`config.mk`:
```
export PLATFORM = asap7
export DESIGN_NAME = shop
export DESIGN_NICKNAME = d
export VERILOG_FILES = /design/src/rtl/shop_pkg.sv /design/src/rtl/shop_item_table.sv /design/src/rtl/shop.sv
export SDC_FILE = /design/constraint.sdc
export NUM_CORES = 1
export LEC_CHECK = 0
export ABC_AREA = 1
export BUFFER_PORTS_ARGS = -buffer_cell BUFx4_ASAP7_75t_R
export CORE_MARGIN = 1
export CORE_UTILIZATION = 59
export CORNER = BC
export DETAILED_ROUTE_END_ITERATION = 10
export GPL_ROUTABILITY_DRIVEN = 0
export PLACE_DENSITY = 0.88
export SYNTH_ARGS = -nofsm -noshare
export SYNTH_HDL_FRONTEND = slang
export SYNTH_HIERARCHICAL = 1
export SYNTH_MINIMUM_KEEP_SIZE = 0
export SYNTH_SLANG_ARGS = --single-unit
```
`constraint.sdc`:
```
# times in ps, capacitances in fF
create_clock -name clk -period 325 [get_ports clk]
set_input_delay 0 -clock clk [delete_from_list [all_inputs] [get_ports clk]]
set_output_delay 0 -clock clk [all_outputs]
set_load 10 [all_outputs]
```
`src/rtl/shop_pkg.sv`:
```
// Shared types and constants for the four-item vending machine controller.
package shop_pkg;

  localparam int W         = 4;
  localparam int NUM_ITEMS = 4;

  localparam logic [W-1:0] ITEM_A = W'(1);
  localparam logic [W-1:0] ITEM_B = W'(2);
  localparam logic [W-1:0] ITEM_C = W'(3);
  localparam logic [W-1:0] ITEM_D = W'(4);
  localparam logic [W-1:0] UNIT   = W'(1);

  typedef enum logic [1:0] {
    IDLE,
    CREDIT,
    CHANGE
  } state_t;

  // True for the codes that name a real item (1..4).
  function automatic logic is_item(input logic [W-1:0] code);
    return (code >= ITEM_A) && (code <= ITEM_D);
  endfunction

  // Item codes 1..4 map onto table slots 0..3 through their low two bits.
  function automatic logic [1:0] item_idx(input logic [W-1:0] code);
    return code[1:0] - 2'd1;
  endfunction

endpackage

```
`src/rtl/shop_item_table.sv`:
```
// Price/stock table: operator config writes, single-item decrement on sale,
// a lookup port for the purchase logic and the front-panel display mux.
module shop_item_table
  import shop_pkg::*;
(
  input  logic         clk,
  input  logic         reset,
  input  logic [W-1:0] set,
  input  logic [W-1:0] set_quantity,
  input  logic [W-1:0] set_price,
  input  logic         dec_en,
  input  logic [W-1:0] dec_item,
  input  logic [W-1:0] lookup_item,
  output logic [W-1:0] lookup_price,
  output logic [W-1:0] lookup_qty,
  input  logic [W-1:0] display,
  output logic [W-1:0] disp_price [NUM_ITEMS],
  output logic [W-1:0] disp_qty   [NUM_ITEMS]
);

  logic [W-1:0] price_q [NUM_ITEMS];
  logic [W-1:0] price_d [NUM_ITEMS];
  logic [W-1:0] qty_q   [NUM_ITEMS];
  logic [W-1:0] qty_d   [NUM_ITEMS];

  logic [1:0] set_idx;
  logic [1:0] dec_idx;
  logic [1:0] lookup_idx;
  logic [1:0] disp_idx;

  assign set_idx    = item_idx(set);
  assign dec_idx    = item_idx(dec_item);
  assign lookup_idx = item_idx(lookup_item);
  assign disp_idx   = item_idx(display);

  // A config write wins over a sale decrement landing in the same cycle.
  always_comb begin
    price_d = price_q;
    qty_d   = qty_q;
    if (is_item(set)) begin
      price_d[set_idx] = set_price;
      qty_d[set_idx]   = set_quantity;
    end else if (dec_en && (qty_q[dec_idx] != '0)) begin
      qty_d[dec_idx] = qty_q[dec_idx] - UNIT;
    end
  end

  always_ff @(posedge clk) begin
    if (reset) begin
      price_q <= '{default: '0};
      qty_q   <= '{default: '0};
    end else begin
      price_q <= price_d;
      qty_q   <= qty_d;
    end
  end

  assign lookup_price = price_q[lookup_idx];
  assign lookup_qty   = qty_q[lookup_idx];

  always_comb begin
    disp_price = '{default: '0};
    disp_qty   = '{default: '0};
    if (display == '0) begin
      disp_price = price_q;
      disp_qty   = qty_q;
    end else if (is_item(display)) begin
      disp_price[disp_idx] = price_q[disp_idx];
      disp_qty[disp_idx]   = qty_q[disp_idx];
    end
  end

endmodule

```
`src/rtl/shop.sv`:
```
// Vending machine top: session FSM (IDLE/CREDIT/CHANGE), credit tracking and
// buy edge detection around the shared price/stock table.
module shop
  import shop_pkg::*;
(
  input  logic         clk,
  input  logic         reset,
  input  logic [W-1:0] set,
  input  logic [W-1:0] display,
  input  logic [W-1:0] set_quantity,
  input  logic [W-1:0] set_price,
  input  logic [W-1:0] money,
  input  logic [W-1:0] buy,
  input  logic         close,
  output logic [W-1:0] goods,
  output logic [W-1:0] balance,
  output logic [W-1:0] priceA,
  output logic [W-1:0] priceB,
  output logic [W-1:0] priceC,
  output logic [W-1:0] priceD,
  output logic [W-1:0] quantityA,
  output logic [W-1:0] quantityB,
  output logic [W-1:0] quantityC,
  output logic [W-1:0] quantityD
);

  state_t       state_q, state_d;
  logic [W-1:0] credit_q, credit_d;
  logic [W-1:0] goods_q, goods_d;
  logic [W-1:0] balance_q, balance_d;
  logic [W-1:0] buy_prev_q, buy_prev_d;

  logic         dec_en;
  logic [W-1:0] lookup_price;
  logic [W-1:0] lookup_qty;
  logic [W-1:0] disp_price [NUM_ITEMS];
  logic [W-1:0] disp_qty   [NUM_ITEMS];

  logic buy_fire;
  logic can_afford;

  shop_item_table u_table (
    .clk          (clk),
    .reset        (reset),
    .set          (set),
    .set_quantity (set_quantity),
    .set_price    (set_price),
    .dec_en       (dec_en),
    .dec_item     (buy),
    .lookup_item  (buy),
    .lookup_price (lookup_price),
    .lookup_qty   (lookup_qty),
    .display      (display),
    .disp_price   (disp_price),
    .disp_qty     (disp_qty)
  );

  // A held buy code fires only once; configuration blocks purchases entirely.
  assign buy_fire   = is_item(buy) && (buy != buy_prev_q) && (set == '0);
  assign can_afford = (lookup_qty != '0) && (credit_q >= lookup_price);

  always_comb begin
    state_d    = state_q;
    credit_d   = credit_q;
    goods_d    = goods_q;
    balance_d  = balance_q;
    buy_prev_d = buy;
    dec_en     = 1'b0;
    case (state_q)
      IDLE: begin
        goods_d   = '0;
        balance_d = '0;
        if ((money != '0) && (set == '0)) begin
          credit_d  = money;
          balance_d = money;
          state_d   = CREDIT;
        end
      end
      CREDIT: begin
        if (close) begin
          goods_d = '0;
          state_d = CHANGE;
        end else if (buy_fire) begin
          if (can_afford) begin
            credit_d  = credit_q - lookup_price;
            balance_d = credit_q - lookup_price;
            goods_d   = buy;
            dec_en    = 1'b1;
          end else begin
            goods_d = '0;
          end
        end
      end
      CHANGE: begin
        balance_d = credit_q;
        goods_d   = '0;
        credit_d  = '0;
        state_d   = IDLE;
      end
      default: state_d = IDLE;
    endcase
  end

  always_ff @(posedge clk) begin
    if (reset) begin
      state_q    <= IDLE;
      credit_q   <= '0;
      goods_q    <= '0;
      balance_q  <= '0;
      buy_prev_q <= '0;
    end else begin
      state_q    <= state_d;
      credit_q   <= credit_d;
      goods_q    <= goods_d;
      balance_q  <= balance_d;
      buy_prev_q <= buy_prev_d;
    end
  end

  assign goods     = goods_q;
  assign balance   = balance_q;
  assign priceA    = disp_price[0];
  assign priceB    = disp_price[1];
  assign priceC    = disp_price[2];
  assign priceD    = disp_price[3];
  assign quantityA = disp_qty[0];
  assign quantityB = disp_qty[1];
  assign quantityC = disp_qty[2];
  assign quantityD = disp_qty[3];

endmodule

```
==> qor.yml, run 1 <==
tightest_slew_ps: 95.5
dp_slack_ps: 19.9
yosys_warnings: 33
grt_first_pass_wirelength_um: 2000
clock_latency_ps: 45
wl_per_cell_um: 1.81
synth_cells: 514
syn-num-nets: 543
h-tree-depth: 2
ctsResizeCount: 0
syn_avg_cell_area_um2: 0.114
dpl.cell_count: 644
cp.depth: 14
power.switching_w: 0.000189
final_area_um2: 70.1
ant_nets: 0
wirelength_um: 1240
intPower_w: 0.000378
max-slew-margin-rel_pct: 70.2
async_flop_share_pct: 0
cts_tree: "done"
finalSetupViolCount: 0
crit_type: "reg2reg"
pwr_density_cell_mw_per_mm2: 8090
first_pass_iters: 4
vdd_drop_max_uv: 3900
critPathMostFrequentCell: "AOI21x1"
layout_commonest_cell: "NOR2x1"
status: "finished, final reports clean"
path_buf_inv: 2
dieWidth_um: 12.0
drive_above_1_share_pct: 32.1
synth_flop_cell: "DFFHQNx1"
initial_core_util_pct: 60.9
synth.area.top_cells: "DFFHQNx1 (25%), NOR2x1 (15%), NAND2x1 (10%)"
seq_area_frac_synth_pct: 24.9
critPathRequiredTime_ps: 360
num_io_pins: 67
fin_ws_ps: 16.7
yosysTopAreaCellShare_pct: 24.9
clock_sinks: 50
finalPower_w: 0.000567
via_per_inst: 6.68
path_cells: "NAND2x1, OA211x2, AO221x1, NAND2x1, FAx1, AOI21x1, INVx1, AOI21x1, AND3x1, INVx1, AOI21x1, OAI21x1, AND2x2, NOR2x2"
arrival_ps: 343
post-cts-setup-buffers: 0
area_growth_pct: 19.9
p_leak_nw: 44.3
yosysTopAreaCell: "DFFHQNx1"
slowest_stage: "DFFHQNx1"
clock_skew_ps: 5.01
hp-class: "in2reg"
combPwrFrac_pct: 29.8
root_buffer: "BUFx2"
reg2reg_from: "u_table/price_q[12]$_SDFFE_PP0P_"
fin_nets: 642
crit_fanout: 6
slew_violations: 0
holdPathStages: 6
cp-start-kind: "flip-flop"
critPathCaptureType: "flip-flop"
grt_max_degree: 19
io_buffer_count: 66
path_clk_slew_ps: 36
clock_power_share_pct: 26.2
hold_violations: 0
p_seq_share_pct: 44.0
grt_usage_pct: 11.0
hold_start: "set_quantity[3]"
dpl.hpwl_um: 1010
worst_path_dominant_cell_family: "compound AO/OA/AOI/OAI gates"
stdcell_count: 686
place_area_um2: 66.7
grt_pass1_vias: 4444
ys_ff_latch: 50
antenna_cells: 0
slowest_delay_ps: 52
cts_buffers: 5
drv_cap: 0
drc: 0
core_um2: 96.1
core.rowCount: 36
drtIter0Drc: 78
cts_hold_buf: 30
die-area_um2: 143
max_freq_mhz: 3240
fp.dieH_um: 12.0
grt_overflow: 0
vias: 4580
critPathLaunch: "u_table/price_q[12]$_SDFFE_PP0P_"
fin_crit_sh_pct: 94.8
cts_buffer_depth: 2
tns_ps: 0
reg2reg_depth: 14
mostFrequentLayoutCells: "NOR2x1 (100), INVx1 (80), NAND2x1 (67), BUFx4 (66), DFFHQNx1 (50)"
sw_frac_of_total_pct: 33.3
rsz0062_at_grt: "false"
ys_types: 33
syn_area_um2: 58.5
fin_crit_ps: 308
-- power groups by stage --
stage	sequential [W]	combinational [W]	clock, W
finish	0.000250	0.000169	0.000148
floorplan	0.000257	0.000129	0
global route	0.000250	0.000176	0.000156
global placement	0.000258	0.000158	0
CTS	0.000249	0.000168	0.000149
detailed placement	0.000258	0.000160	0
-- state kept, by name, indices dropped and copies added (netlist names) --
name / flops
u_table/price_q: 16
u_table/qty_q: 16
balance: 4
buy_prev_q: 4
credit_q: 4
goods: 4
state_q: 2
-- worst paths after layout --
path | to | slack (ps)
max | u_table/qty_q[13]$_SDFFE_PP0P_ | 17
min | u_table/qty_q[3]$_SDFFE_PP0P_ | 2
max reg2reg | u_table/qty_q[13]$_SDFFE_PP0P_ | 17
min reg2reg | balance[2]$_SDFFE_PP0P_ | 38
-- cell type report --
type	count	area (µm²)
tap	72	2.10
sequential	50	14.6
inverter	86	3.89
clock buffer	7	0.875
multi-input combinational	363	38.8
clock inverter	1	0.0729
timing repair buffer	107	9.83
fill	524	26.0
-- worst min-delay path: cells and delay by family --
family,cells,cell delay [ps]
and+or+nand+nor,4,29
buffers and inverters,2,30
-- cell usage after synthesis, drive strengths merged (9+ instances only) --
cell	n
OA211	13
INV	86
NOR2	108
OAI21	44
AOI21	21
NAND3	9
NAND2	68
DFFHQN	50
AND2	10
OA21	25
BUF	15
-- logic make-up (layout without fill, tap and decap cells) --
kind of cell             count (synthesis)  count (layout)  synth area share [%]
flip-flops                              50              50                  24.9
XOR/XNOR                                13              13                  3.57
buffers and inverters                  101             201                  8.80
adder cells (fa/ha/maj)                  2               2                 0.698
AND/OR/NAND/NOR                        217             217                  35.8
AO/OA/AOI/OAI                          131             131                  26.2
-- metal layers --
| metal | GRT usage, % | wire [µm] | vias up | share of wire [%] |
|---|---|---|---|---|
| M7 | 0 | 0 | - | 0 |
| M6 | 0 | 0 | 0 | 0 |
| M5 | 2.53 | 37 | 0 | 3.0 |
| M4 | 3.28 | 131 | 41 | 11 |
| M3 | 24.0 | 646 | 273 | 52 |
| M2 | 23.3 | 424 | 2423 | 34 |
| M1 | - | - | 1843 | - |
-- through the flow --
| step | hold WS [ps] | utilization (%) |
|---|---|---|
| 2_1_floorplan | -5.27 | - |
| 3_3_place_gp | 18.5 | 69.4 |
| 3_5_place_dp | 19.5 | 69.4 |
| 4_1_cts | 0.410 | 72.7 |
| 5_1_grt | 1.23 | 73.0 |
| 6_report | 2.39 | 73.0 |
Power figures use the tool's default switching activity.
==> run 2, diff against run 1 <==
--- a/config.mk
+++ b/config.mk
@@ -8,11 +8,11 @@
 export ABC_AREA = 1
 export BUFFER_PORTS_ARGS = -buffer_cell BUFx4_ASAP7_75t_R
 export CORE_MARGIN = 1
-export CORE_UTILIZATION = 59
+export CORE_UTILIZATION = 63
 export CORNER = BC
 export DETAILED_ROUTE_END_ITERATION = 10
 export GPL_ROUTABILITY_DRIVEN = 0
-export PLACE_DENSITY = 0.88
+export PLACE_DENSITY = 0.93
 export SYNTH_ARGS = -nofsm -noshare
 export SYNTH_HDL_FRONTEND = slang
 export SYNTH_HIERARCHICAL = 1
==> constraint.sdc (replaced) <==
# times in ps, capacitances in fF
create_clock -name clk -period 360 [get_ports clk]
set_input_delay 0 -clock clk [delete_from_list [all_inputs] [get_ports clk]]
set_output_delay 0 -clock clk [all_outputs]
set_load 10 [all_outputs]
==> qor.yml, run 2 (same netlist as run 1, synthesis figures left out) <==
status: "finished, final reports clean"  # unchanged
tightest_slew_ps: 214  # was 95.5 ps
path_clk_slew_ps: 33  # was 36 ps
slew_violations: 0  # unchanged
mostFrequentLayoutCells: "NOR2x1 (100), INVx1 (80), NAND2x1 (67), BUFx4 (66), DFFHQNx1 (50)"  # unchanged
tns_ps: 0  # unchanged
drive_above_1_share_pct: 31.1  # was 32.1%
cts_hold_buf: 30  # unchanged
fin_crit_ps: 314  # was 308 ps
fin_ws_ps: 45.7  # was 16.7 ps
dp_slack_ps: 29.0  # was 19.9 ps
top_regs: "u_table/price_q x16, u_table/qty_q x16"  # unchanged
dieWidth_um: 11.6  # was 12.0 µm
vdd_drop_max_uv: 3070  # was 3900 µV
initial_core_util_pct: 64.7  # was 60.9%
grt.m4_usage_pct: 2.45  # was 3.28%
crit_type: "reg2reg"  # unchanged
cts_tree: "done"  # unchanged
reg2reg_from: "u_table/price_q[12]$_SDFFE_PP0P_"  # unchanged
antenna_cells: 0  # unchanged
fp.dieH_um: 11.6  # was 12.0 µm
fin_nets: 634  # was 642
r2r-end: "u_table/qty_q[13]$_SDFFE_PP0P_"  # unchanged
drtIter0Drc: 119  # was 78
power.switching_w: 0.000166  # was 0.000189 W
combPwrFrac_pct: 32.1  # was 29.8%
sw_frac_of_total_pct: 35.1  # was 33.3%
clock_skew_ps: 4.26  # was 5.01 ps
holdPathEnd: "credit_q[3]$_SDFFE_PP0P_"  # was u_table/qty_q[3]$_SDFFE_PP0P_
clock_latency_ps: 42  # was 45 ps
grt_usage_pct: 11.4  # was 11.0%
core_um2: 90.3  # was 96.1 µm²
hold_slack_ps: 0.189  # was 2.39 ps
max-slew-margin-rel_pct: 33.0  # was 70.2%
finalSetupViolCount: 0  # unchanged
clock_power_share_pct: 20.3  # was 26.2%
pwr_density_cell_mw_per_mm2: 6850  # was 8090 mW/mm²
reg2reg_depth: 14  # unchanged
area_growth_pct: 18.0  # was 19.9%
regToRegSetupSlack_ps: 46  # was 17 ps
finalPower_w: 0.000473  # was 0.000567 W
num_io_pins: 67  # unchanged
grt_first_pass_wirelength_um: 2030  # was 2000 µm
via_per_inst: 6.85  # was 6.68
grt_pass1_vias: 4410  # was 4,444
hold_violations: 0  # unchanged
hp-class: "in2reg"  # unchanged
p_leak_nw: 43.4  # was 44.3 nW
drc: 0  # unchanged
max_freq_mhz: 3180  # was 3240 MHz
first_pass_iters: 6  # was 4
wirelength_um: 1240  # about the same
critPathRequiredTime_ps: 392  # was 360 ps
core.rowCount: 35  # was 36
wl_per_cell_um: 1.84  # was 1.81 µm
h-tree-depth: 2  # unchanged
rsz0062_at_grt: "false"  # unchanged
dpl.hpwl_um: 997  # was 1010 µm
layout_commonest_cell: "NOR2x1"  # unchanged
ctsResizeCount: 0  # unchanged
m3_usage_pct: 25.8  # was 24.0%
p_seq_share_pct: 47.6  # was 44.0%
die-area_um2: 135  # was 143 µm²
intPower_w: 0.000307  # was 0.000378 W
cts_buffers: 5  # unchanged
fin_crit_sh_pct: 87.3  # was 94.8%
root_buffer: "BUFx2"  # unchanged
cp-start-kind: "flip-flop"  # unchanged
ant_nets: 0  # unchanged
crit_fanout: 6  # unchanged
holdPathStages: 5  # was 6
grt_overflow: 0  # unchanged
drv_cap: 0  # unchanged
cts_buffer_depth: 2  # unchanged
use_m2_pct: 23.7  # was 23.3%
arrival_ps: 347  # was 343 ps
hold_start: "money[3]"  # was set_quantity[3]
grt_max_degree: 30  # was 19
post-cts-setup-buffers: 0  # unchanged
busiest_layer: "M3"  # unchanged
critPathCaptureType: "flip-flop"  # unchanged
clock_sinks: 50  # unchanged
io_buffer_count: 66  # unchanged
vias: 4622  # was 4,580
==> run 2: cell count changes in the layout (fill, tap and decap cells not counted) <==
cell	delta
BUFx3	-4
BUFx24	-1
BUFx2	-5
BUFx4f	+1
==> run 2: per-stage QoR <==
step,std cells,cell area (µm²),util (%)
finish,675,69.0,76.4
global placement,638,66.3,73.4
global route,675,69.0,76.4
CTS,675,69.0,76.4
detailed placement,638,66.3,73.4
floorplan,514,58.5,-
==> run 2: worst max-delay path by stage <==
stage | startpoint | to | cells after the start
final | u_table/price_q[12]$_SDFFE_PP0P_ | u_table/qty_q[13]$_SDFFE_PP0P_ | 14
after CTS | u_table/price_q[12]$_SDFFE_PP0P_ | u_table/qty_q[13]$_SDFFE_PP0P_ | 14
after floorplan | buy[0] | u_table/qty_q[12]$_SDFFE_PP0P_ | 16
after global routing | u_table/price_q[12]$_SDFFE_PP0P_ | u_table/qty_q[13]$_SDFFE_PP0P_ | 14
after global placement | buy[0] | u_table/qty_q[12]$_SDFFE_PP0P_ | 16
after detailed placement | buy[0] | u_table/qty_q[13]$_SDFFE_PP0P_ | 16
==> run 2: power by group through the flow <==
stage	clock, W	sequential, W	combinational (W)
4_1_cts	0.0000953	0.000225	0.000151
6_report	0.0000960	0.000225	0.000152
2_1_floorplan	0	0.000232	0.000117
3_3_place_gp	0	0.000233	0.000142
5_1_grt	0.000100	0.000226	0.000157
3_5_place_dp	0	0.000233	0.000144
==> run 2: area by class of cell <==
cell class              instances  area, µm²
multi-input cells             363       38.8
fillers                       453       21.3
flip-flops and latches         50       14.6
repair buffers                 99       9.19
inverters                      86       3.89
well taps                      70       2.04
clock buffers                   6      0.481
clock inverters                 1     0.0729
==> run 2: worst max-delay path, stage by stage (launching register included) <==
cell and delay (ps):
DFFHQNx1 53, NAND2x1 9, OA211x2 28, AO221x1 27
NAND2x1 13, FAx1 21, AOI21x1 13, INVx1 12
AOI21x1 13, AND3x1 26, INVx1 11, AOI21x1 21
OAI21x1 22, AND2x2 27, NOR2x2 7
==> run 2: routing by layer <==
layer	vias up	share of wire, %	routed length (µm)
M2	2457	33	412
M7	-	0	0
M1	1826	-	-
M5	0	3.3	41
M4	49	9.6	119
M3	290	54	669
M6	0	0	0
==> run 3, diff against run 2 <==
==> config.mk (replaced) <==
export PLATFORM = asap7
export DESIGN_NAME = shop
export DESIGN_NICKNAME = d
export VERILOG_FILES = /design/src/rtl/shop_pkg.sv /design/src/rtl/shop_item_table.sv /design/src/rtl/shop.sv
export SDC_FILE = /design/constraint.sdc
export NUM_CORES = 1
export LEC_CHECK = 0
export ABC_AREA = 1
export CORE_MARGIN = 1
export CORE_UTILIZATION = 65
export CORNER = BC
export DETAILED_ROUTE_END_ITERATION = 10
export DONT_BUFFER_PORTS = 1
export GPL_ROUTABILITY_DRIVEN = 0
export PLACE_DENSITY = 0.89
export SYNTH_ARGS = -nofsm -noshare
export SYNTH_HDL_FRONTEND = slang
export SYNTH_SLANG_ARGS = --single-unit
==> qor.yml, run 3 <==
status: "finished, final reports clean"  # unchanged
mostFrequentLayoutCells: "BUFx2 (89), INVx1 (73), NOR2x1 (58), DFFHQNx1 (50), NAND2x1 (48)"  # was NOR2x1 (100), INVx1 (80), NAND2x1 (67), BUFx4 (66), DFFHQNx1 (50)
ant_nets: 0  # unchanged
top_regs: "u_table.price_q x16, u_table.qty_q x16"  # was u_table/price_q x16, u_table/qty_q x16
fp.dieH_um: 11.4  # was 11.6 µm
p_seq_share_pct: 48.4  # was 47.6%
hold_violations: 0  # unchanged
grt_overflow: 0  # unchanged
final_core_util_pct: 75.1  # was 76.4%
fin_nets: 581  # was 634
pwr_density_cell_mw_per_mm2: 7060  # was 6850 mW/mm²
post-cts-setup-buffers: 0  # unchanged
core.rowCount: 34  # was 35
slowest_stage: "DFFHQNx1"  # unchanged
hold_slack_ps: 0.941  # was 0.189 ps
slew_violations: 0  # unchanged
synth.area.top_cells: "DFFHQNx1 (25%), NOR2x1 (8.9%), NAND3x1 (8.1%)"  # was DFFHQNx1 (25%), NOR2x1 (15%), NAND2x1 (10%)
fill_cells: 402  # was 453
h-tree-depth: 2  # unchanged
intPower_w: 0.000302  # was 0.000307 W
synth_flop_cell: "DFFHQNx1"  # unchanged
hp-class: "in2reg"  # unchanged
critPathCaptureType: "flip-flop"  # unchanged
drv_cap: 0  # unchanged
io_buffer_count: 0  # was 66
root_buffer: "BUFx2"  # unchanged
slowest_delay_ps: 46  # was 53 ps
antenna_cells: 0  # unchanged
grt_pass1_vias: 4365  # was 4,410
vdd_drop_max_uv: 2130  # was 3070 µV
critPathRequiredTime_ps: 396  # was 392 ps
die-area_um2: 130  # was 135 µm²
place_area_um2: 57.6  # was 66.3 µm²
tightest_slew_ps: 142  # was 214 ps
drtIter0Drc: 111  # was 119
yosysTopAreaCellShare_pct: 25.5  # was 24.9%
synth_common_cells: "INVx1 (73), NOR2x1 (58), DFFHQNx1 (50)"  # was NOR2x1 (100), INVx1 (80), NAND2x1 (67)
via_per_inst: 7.16  # was 6.85
tns_ps: 0  # unchanged
arrival_ps: 341  # was 347 ps
fin_crit_sh_pct: 84.7  # was 87.3%
drive_above_1_share_pct: 30.9  # was 31.1%
vias: 4448  # was 4,622
cts_buffer_depth: 2  # unchanged
path_cells: "INVx1, AO22x1, AO221x1, FAx1, NOR2x1, INVx1, NAND2x1, AOI21x1, NAND3x1, OAI21x1, BUFx3, NAND3x1, AOI21x1, BUFx2"  # was NAND2x1, OA211x2, AO221x1, NAND2x1, FAx1, AOI21x1, INVx1, AOI21x1, AND3x1, INVx1, AOI21x1, OAI21x1, AND2x2, NOR2x2
grt_max_degree: 27  # was 30
dieWidth_um: 11.4  # was 11.6 µm
finalPower_w: 0.000455  # was 0.000473 W
yosys_warnings: 1  # was 33
crit_type: "reg2reg"  # unchanged
final_area_um2: 64.4  # was 69.0 µm²
cts_buffers: 5  # unchanged
path_buf_inv: 4  # was 2
path_clk_slew_ps: 36  # was 33 ps
combPwrFrac_pct: 25.6  # was 32.1%
max_freq_mhz: 3280  # was 3180 MHz
max-slew-margin-rel_pct: 55.6  # was 33.0%
fin_crit_ps: 305  # was 314 ps
cp-start-kind: "flip-flop"  # unchanged
clock_latency_ps: 45  # was 42 ps
clock_skew_ps: 5.51  # was 4.26 ps
layout_commonest_cell: "BUFx2"  # was NOR2x1
drc: 0  # unchanged
wl_per_cell_um: 2.15  # was 1.84 µm
crit_fanout: 16  # was 6
synth_cells: 476  # was 514
ys_types: 35  # was 33
worst_path_dominant_cell_family: "compound AO/OA/AOI/OAI gates"  # unchanged
area_growth_pct: 12.4  # was 18.0%
clock_sinks: 50  # unchanged
power.switching_w: 0.000152  # was 0.000166 W
finalSetupViolCount: 0  # unchanged
grt_usage_pct: 13.0  # was 11.4%
cts_tree: "done"  # unchanged
initial_core_util_pct: 66.8  # was 64.7%
yosysTopAreaCell: "DFFHQNx1"  # unchanged
first_pass_iters: 4  # was 6
post-synth-top-count-cell: "INVx1"  # was NOR2x1
syn_avg_cell_area_um2: 0.120  # was 0.114 µm²
async_flop_share_pct: 0  # unchanged
p_leak_nw: 40.2  # was 43.4 nW
wirelength_um: 1330  # was 1240 µm
grt_first_pass_wirelength_um: 2100  # was 2030 µm
sw_frac_of_total_pct: 33.5  # was 35.1%
num_io_pins: 67  # unchanged
seq_area_frac_synth_pct: 25.5  # was 24.9%
ys_ff_latch: 50  # unchanged
clock_power_share_pct: 25.9  # was 20.3%
rsz0062_at_grt: "false"  # unchanged
syn-num-nets: 505  # was 543
core_um2: 85.8  # was 90.3 µm²
syn_area_um2: 57.3  # was 58.5 µm²
dpl.hpwl_um: 929  # was 997 µm
## run 3: worst register-to-register path: cells and delay by family (launching register included)
family	cells	stage delay, ps
compound gates	5	80
simple gates	4	59
flops	1	46
fa+ha+maj	1	39
buf+inv	4	72
## run 3: worst paths after layout
check,start,end,slack (ps),depth (start not counted)
setup / recovery,u_table.price_q[1]$_SDFFE_PP0P_,u_table.qty_q[13]$_SDFFE_PP0P_,55,14
hold reg to reg,balance[0]$_SDFFE_PP0P_,balance[0]$_SDFFE_PP0P_,38,1
hold / removal,money[1],balance[1]$_SDFFE_PP0P_,0.9,5
setup reg to reg,u_table.price_q[1]$_SDFFE_PP0P_,u_table.qty_q[13]$_SDFFE_PP0P_,55,14
## run 3: logic make-up after synthesis
group / Yosys count / share of synthesized area (%)
AO/OA/AOI/OAI: 138 / 27.9
XOR/XNOR: 6 / 1.68
adder cells (fa/ha/maj): 2 / 0.713
buffers and inverters: 94 / 9.52
flip-flops: 50 / 25.5
AND/OR/NAND/NOR: 186 / 34.7
## run 3: timing repair
item                      CTS  global route
hold buffers               82             1
gates resized for setup     0             0
hold endpoints to repair   50             1
## run 3: layout make-up
type / instances / area [µm²] / area share [%]
Sequential cell: 50 / 14.6 / 22.6
Multi-Input combinational cell: 332 / 37.3 / 57.8
Clock buffer: 7 / 0.671 / 1.04
Inverter: 78 / 3.60 / 5.59
Clock inverter: 1 / 0.102 / 0.158
Timing Repair Buffer: 85 / 6.23 / 9.67
Tap cell: 68 / 1.98 / 3.08
## run 3: metal layers
layer / vias up / global-route usage [%] / routed length, µm
M7: - / 0 / 0
M1: 1708 / - / -
M5: 0 / 2.91 / 46
M4: 41 / 2.97 / 169
M2: 2363 / 28.5 / 449
M6: 0 / 0 / 0
M3: 336 / 28.0 / 667
## run 3: metrics by stage
| stage | cells | setup WS, ps |
|---|---|---|
| floorplan | 476 | 84.7 |
| global placement | 530 | 79.0 |
| detailed placement | 530 | 74.0 |
| CTS | 620 | 55.5 |
| global route | 621 | 40.5 |
| finish | 621 | 55.1 |
## run 3: power by group through the flow
stage,sequential [W],combinational [W],clock [W]
after global routing,0.000220,0.000120,0.000121
final,0.000220,0.000117,0.000118
after CTS,0.000220,0.000114,0.000116
after global placement,0.000228,0.0000912,0
after detailed placement,0.000228,0.0000924,0
after floorplan,0.000228,0.0000964,0
